### config.mk
export PLATFORM = asap7
export DESIGN_NAME = fw_wishbone_sram_arb_2x1
export DESIGN_NICKNAME = d
export VERILOG_FILES = /design/src/rtl/fw_wishbone_sram_arb_2x1.sv
export SDC_FILE = /design/constraint.sdc
export NUM_CORES = 1
export LEC_CHECK = 0
export BUFFER_PORTS_ARGS = -buffer_cell BUFx2_ASAP7_75t_R
export CAP_MARGIN = 20
export CORE_AREA = 1 1 10.4 10.6
export CORNER = TC
export DETAILED_ROUTE_END_ITERATION = 6
export DIE_AREA = 0 0 11.4 11.6
export GPL_TIMING_DRIVEN = 0
export PLACE_DENSITY = 0.83
export SYNTH_ARGS = -nofsm -noshare
export SYNTH_HDL_FRONTEND = slang
export SYNTH_SLANG_ARGS = --single-unit
### constraint.sdc
# times in ps, capacitances in fF
create_clock -name clock -period 250 [get_ports clock]
set_input_delay 50 -clock clock [delete_from_list [all_inputs] [get_ports clock]]
set_output_delay 50 -clock clock [all_outputs]
set_load 2 [all_outputs]
### src/rtl/fw_wishbone_sram_arb_2x1.sv
// Two-initiator Wishbone arbiter in front of the single-port SRAM controller.
// Round-robin grant. The grant is held for the owner's whole bus cycle (cyc high),
// so locked sequences and AMO read-modify-writes stay indivisible at the controller.
// Address, data, selects, we and tgc pass through untouched. ack, err and read data
// go back only to the current owner.
//
// state | meaning
// IDLE  | no owner; arbitrate on t0_cyc / t1_cyc, nothing driven downstream
// OWN0  | initiator 0 owns the controller port until t0_cyc drops
// OWN1  | initiator 1 owns the controller port until t1_cyc drops
module fw_wishbone_sram_arb_2x1 #(
  parameter int ADR_WIDTH = 32,
  parameter int DAT_WIDTH = 32,
  parameter int TGC_WIDTH = 4
) (
  input  logic                   clock,
  input  logic                   reset,

  input  logic [ADR_WIDTH-1:0]   t0_adr,
  input  logic [DAT_WIDTH-1:0]   t0_dat_w,
  output logic [DAT_WIDTH-1:0]   t0_dat_r,
  input  logic                   t0_cyc,
  input  logic                   t0_stb,
  input  logic                   t0_we,
  input  logic [DAT_WIDTH/8-1:0] t0_sel,
  input  logic [TGC_WIDTH-1:0]   t0_tgc,
  output logic                   t0_ack,
  output logic                   t0_err,

  input  logic [ADR_WIDTH-1:0]   t1_adr,
  input  logic [DAT_WIDTH-1:0]   t1_dat_w,
  output logic [DAT_WIDTH-1:0]   t1_dat_r,
  input  logic                   t1_cyc,
  input  logic                   t1_stb,
  input  logic                   t1_we,
  input  logic [DAT_WIDTH/8-1:0] t1_sel,
  input  logic [TGC_WIDTH-1:0]   t1_tgc,
  output logic                   t1_ack,
  output logic                   t1_err,

  output logic [ADR_WIDTH-1:0]   i_adr,
  output logic [DAT_WIDTH-1:0]   i_dat_w,
  input  logic [DAT_WIDTH-1:0]   i_dat_r,
  output logic                   i_cyc,
  output logic                   i_stb,
  output logic                   i_we,
  output logic [DAT_WIDTH/8-1:0] i_sel,
  output logic [TGC_WIDTH-1:0]   i_tgc,
  input  logic                   i_ack,
  input  logic                   i_err
);

  typedef enum logic [1:0] {
    IDLE = 2'd0,
    OWN0 = 2'd1,
    OWN1 = 2'd2
  } state_t;

  state_t r_state;
  state_t w_state_nxt;
  // 0 = port 0 was granted last, 1 = port 1. Resets to 1 so port 0 wins the first tie.
  logic   r_last_grant;
  logic   w_last_grant_nxt;

  // State and last-grant registers; async reset forces IDLE, which zeroes every output.
  always_ff @(posedge clock or negedge reset) begin
    if (!reset) begin
      r_state      <= IDLE;
      r_last_grant <= 1'b1;
    end else begin
      r_state      <= w_state_nxt;
      r_last_grant <= w_last_grant_nxt;
    end
  end

  // Next-state: round-robin on a tie, hold until the owner drops cyc, always pass through IDLE.
  always_comb begin
    w_state_nxt      = r_state;
    w_last_grant_nxt = r_last_grant;
    case (r_state)
      IDLE: begin
        if (t0_cyc && (!t1_cyc || r_last_grant)) begin
          w_state_nxt      = OWN0;
          w_last_grant_nxt = 1'b0;
        end else if (t1_cyc) begin
          w_state_nxt      = OWN1;
          w_last_grant_nxt = 1'b1;
        end
      end
      OWN0: begin
        if (!t0_cyc) begin
          w_state_nxt = IDLE;
        end
      end
      OWN1: begin
        if (!t1_cyc) begin
          w_state_nxt = IDLE;
        end
      end
      default: begin
        w_state_nxt = IDLE;
      end
    endcase
  end

  // Output mux: owner's request straight to the controller, controller response only to the owner.
  // stb is qualified by cyc so a stray strobe, or the release cycle, never reaches the controller.
  always_comb begin
    i_cyc    = 1'b0;
    i_stb    = 1'b0;
    i_we     = 1'b0;
    i_adr    = '0;
    i_dat_w  = '0;
    i_sel    = '0;
    i_tgc    = '0;
    t0_ack   = 1'b0;
    t0_err   = 1'b0;
    t0_dat_r = '0;
    t1_ack   = 1'b0;
    t1_err   = 1'b0;
    t1_dat_r = '0;
    case (r_state)
      OWN0: begin
        i_cyc    = t0_cyc;
        i_stb    = t0_cyc & t0_stb;
        i_we     = t0_we;
        i_adr    = t0_adr;
        i_dat_w  = t0_dat_w;
        i_sel    = t0_sel;
        i_tgc    = t0_tgc;
        t0_ack   = i_ack;
        t0_err   = i_err;
        t0_dat_r = i_dat_r;
      end
      OWN1: begin
        i_cyc    = t1_cyc;
        i_stb    = t1_cyc & t1_stb;
        i_we     = t1_we;
        i_adr    = t1_adr;
        i_dat_w  = t1_dat_w;
        i_sel    = t1_sel;
        i_tgc    = t1_tgc;
        t1_ack   = i_ack;
        t1_err   = i_err;
        t1_dat_r = i_dat_r;
      end
      default: begin
      end
    endcase
  end

endmodule

Word level (Yosys, flattened, before mapping)
Index checks and enable logic that the tools add are counted.

word-level totals
  register bits after elaboration = 3
  bits in latches = 0
  RAM bits = 0
  bits in read-only memories = 0
  input bits = 186
  output and inout bits = 143
  logic and storage cells = 36
  memories = 0

operators by class
  add/subtract/negate cells = 0
  multipliers = 0
  div/mod/pow operators = 0
  $lt $le $gt $ge = 0
  eq/ne operators = 5
  shift operators = 0
  muxes and demuxes = 20
  bitwise gates (word level) = 2
  reduce and logical (&&, ||, !) cells = 7

operators with widths
  kind                                                             number
  32-bit case mux with 2 select lines                              2
  32-bit 2-to-1 mux                                                2
  4-bit case mux with 2 select lines                               2
  2-bit 2-to-1 mux                                                 4
  1-bit 2-to-1 mux                                                 6
  1-bit case mux with 2 select lines                               3
  2-bit case mux with 3 select lines                               1
  2-bit inequality test, second input constant                     2
  3-bit inequality test, second input constant                     1
  3-bit AND reduction                                              1
  1-bit AND                                                        2
  2-bit by 1-bit == test with 1-bit output, second input constant  1
  2-bit == test, second input constant                             1
  2-bit zero test                                                  1
  2-bit AND reduction                                              1
  2-bit nonzero test                                               1
  1-bit logical AND                                                1
  1-bit zero test                                                  1
  1-bit logical OR                                                 1

Logic depth before layout (Yosys ltp)
  word-level depth = 5
  mapped depth = 4
  mapped depth without buffers = 3

Worst setup path before layout
No wires, ideal clock.

  path kind = register to output
  start = register r_state[1]
  end = output i_adr[0]
  arrival = 176.4 ps
  setup slack = 23.6 ps
  cell stages (with the launch flop) = 5
  cells stage by stage = DFFASRHQNx1 -> INVx3 -> AND2x4 -> BUFx6f -> AO22x2

on the way
  word-level cells in the longest chain between the ends = 2

RTL lines
  element                                                                    line  source
  start: declaration                                                         59    state_t r_state;
  start signal: assignment                                                   71    r_state <= w_state_nxt;
  2-bit == test or 2-bit by 1-bit == test with 1-bit output (tied branches)  122   case (r_state)
  32-bit case mux with 2 select lines *                                      122
  end: declaration                                                           41    output logic [ADR_WIDTH-1:0] i_adr,

Every way passes the cells marked *; elsewhere a longest branch is shown, timed or not.

Worst setup path in the final report
  start = register r_state[1]
  end = output i_dat_w[28]

on the way
  word-level cells in the longest chain between the ends = 2

RTL lines
  element                                                                    line  source
  2-bit == test or 2-bit by 1-bit == test with 1-bit output (tied branches)  122
  32-bit case mux with 2 select lines *                                      122
  end: declaration                                                           42    output logic [DAT_WIDTH-1:0] i_dat_w,

Marked as above.

==> run_results.csv <==
group,metric,value,unit
finish,area_growth,147,%
worst_setup_path,crit_path_start,"r_state[1]",
clocking,cts_root_buf,"BUFx2",
global_route,grt_first_pass_wirelength,2090,um
worst_setup_path,reg2reg_slack,51,ps
place,port_buffers,328,
worst_setup_path,cp_num_buf_inv,2,
worst_setup_path,crit_fanout,10,
worst_setup_path,r2r-end,"r_last_grant",
timing,slew_violations,0,
pwr,power,649,uW
pwr,powerDensity,12000,mW/mm^2
worst_setup_path,path_cells,"AND2x4, BUFx2, AO22x2, BUFx6f",
route,wl_per_cell,2.41,um
finish,nFillCells,469,
synth,synth.distinct_cells,18,
timing,worst_slew_pin_slew,47.9,ps
timing,skew,1.29,ps
timing,period_share,1.12,
global_route,grt_max_degree,12,
synth,synthTopCellsByCount,"AND3x1, AO22x2, BUFx2",
synth,synth-main-ff-cell,"DFFASRHQNx1",
floorplan,core,88.3,um^2
clocking,numCtsBuffers,3,
worst_setup_path,rr_startpoint,"r_state[1]",
clocking,clock_latency,34,ps
clocking,h-tree-depth,1,
clocking,cts_buffer_depth,2,
route,dr.pass1.iters,3,
route,drc,0,
timing,setup_slack,-30.5,ps
synth,synth_area,22.0,um^2
global_route,grt_usage,0.121,
floorplan,io_pins,329,
route,drtIter0Drc,25,
clocking,path_clk_slew,10,ps
worst_setup_path,required,200,ps
worst_setup_path,critPathMaxStageDelay,73,ps
timing,hold_viol,0,
status,violations,"setup timing",
timing,final-setup-viol-count,139,
floorplan,dieHeight,11.6,um
finish,drive_above_1_share,0.837,
clocking,hold_buffers,0,
timing,fmax,3570,MHz
worst_setup_path,critPathArrivalTime,230,ps
worst_setup_path,critPathCaptureType,"output pin",
route,wl,1460,um
flow_run,cap_violations,0,
worst_setup_path,crit_end,"i_dat_w[28]",
clocking,cts_tree,"done",
global_route,grt_pass1_vias,3913,
finish,regArea,1.14,um^2
synth,yosysSeqAreaShare,0.0517,
timing,hold_ws,6.98,ps
synth,yosys.area.top_type,"AO22x2",
worst_setup_path,r2r_cells,4,
worst_setup_path,worstSetupPathType,"register to output pin",
worst_setup_path,cpMaxStageDelayCell,"DFFASRHQNx1",
synth,synth_cells,191,
route,ant_nets,0,
finish,nets,722,
floorplan,start_util,0.249,
synth,yosys.area.top_type_share,0.464,
place,hpwlAfterDp,1230,um
finish,multiInputGateArea,18.2,um^2
pwr,p_leak,0.0609,uW
finish,diodes,0,
global_route,gr-total-overflow,0,
synth,synthArstFlopShare,1.00,
pwr,ir_drop,2.90,mV
worst_setup_path,cp_top_family,"flip-flops",
min_path,hp-class,"primary input to asynchronous set/reset pin",
synth,avgSynthCellArea,0.115,um^2
worst_setup_path,startpoint_type,"register",
floorplan,fp.dieArea,132,um^2
worst_setup_path,cp.depth,4,
timing,period_needed,280,ps
synth,synth_area_leaders,"AO22x2, AND3x1, DFFASRHQNx1",
floorplan,placementRows,35,
timing,relSlewSlack,0.850,
clocking,clkSinkCount,3,
synth,ys_seq_elements,3,
synth,ys_warn_count,1,
place,gp_congestion,0.616,
route,viasPerCell,6.73,
timing,rsz0062_at_grt,"true",
route,vias,4073,
floorplan,die-width,11.4,um
status,outcome,"complete, but fails checks",
[sequential cells by signal (all words and copies together) (netlist names)]
register      cells
r_last_grant      1
r_state           2
[cell type report]
class	instances	share of cell area
Buffer	28	0.0685
Clock buffer	4	0.00537
Inverter	3	0.00322
Multi-Input combinational cell	156	0.334
Sequential cell	3	0.0209
Tap cell	70	0.0376
Tie cell	3	0.00242
Timing Repair Buffer	338	0.528
[cell families after synthesis]
| group | count (synthesis) | synth area share |
|---|---|---|
| other cells | 1 | 0.00199 |
| simple gates | 77 | 0.310 |
| flops | 3 | 0.0517 |
| buf+inv | 32 | 0.133 |
| compound gates | 78 | 0.504 |
[layout by cell type (no fill, tap or decap), drive strengths merged]
master	count
AOI21	1
BUF	370
INV	3
TIEHI	3
AND3	70
AO21	3
OR3	1
NAND2	1
AND4	1
AND2	5
OA21	1
AO22	73
DFFASRHQN	3
[through the flow]
stage / TNS [ps] / cell area, um^2 / util / cells / worst slack (ps)
final: -3210 / 54.3 / 0.615 / 605 / -30.5
after floorplan: 0 / 22.1 / - / 193 / 23.6
after global placement: -551 / 48.0 / 0.544 / 591 / -12.2
after CTS: -3166 / 52.6 / 0.596 / 603 / -30.6
after global routing: -4303 / 54.3 / 0.615 / 605 / -37.9
after detailed placement: -697 / 48.0 / 0.544 / 591 / -14.0
[worst min-delay path by stage]
stage,start,to,slack [ps],cells past startpoint
after floorplan,reset,r_last_grant,23,0
after global placement,reset,r_state[0],44,1
after detailed placement,reset,r_state[1],44,1
after CTS,reset,r_state[1],7,1
after global routing,reset,r_state[1],6,1
final,reset,r_state[1],7,1
[power by group]
| group | total [uW] | internal, uW | leakage [uW] | switching (uW) |
|---|---|---|---|---|
| clock | 23.4 | 15.9 | 0.000273 | 7.50 |
| combinational | 602 | 349 | 0.0601 | 253 |
| sequential | 24.1 | 18.7 | 0.000516 | 5.41 |
| total | 649 | 383 | 0.0609 | 266 |
[per-layer routing]
metal | track usage | part of all wire | routed length (um) | vias up
M1 | - | - | - | 1449
M2 | 0.236 | 0.30 | 435 | 1935
M3 | 0.226 | 0.42 | 616 | 503
M4 | 0.0647 | 0.16 | 238 | 186
M5 | 0.0682 | 0.12 | 168 | 0
M6 | 0 | 0 | 0 | 0
M7 | 0 | 0 | 0 | -
[repair_timing]
item,CTS,global route
endpoints found under the setup margin,135,143
setup buffers,7,0
pin swaps,6,6
resized for setup,121,41
cloned,2,2
No activity file was read; power rests on OpenSTA's default activity.
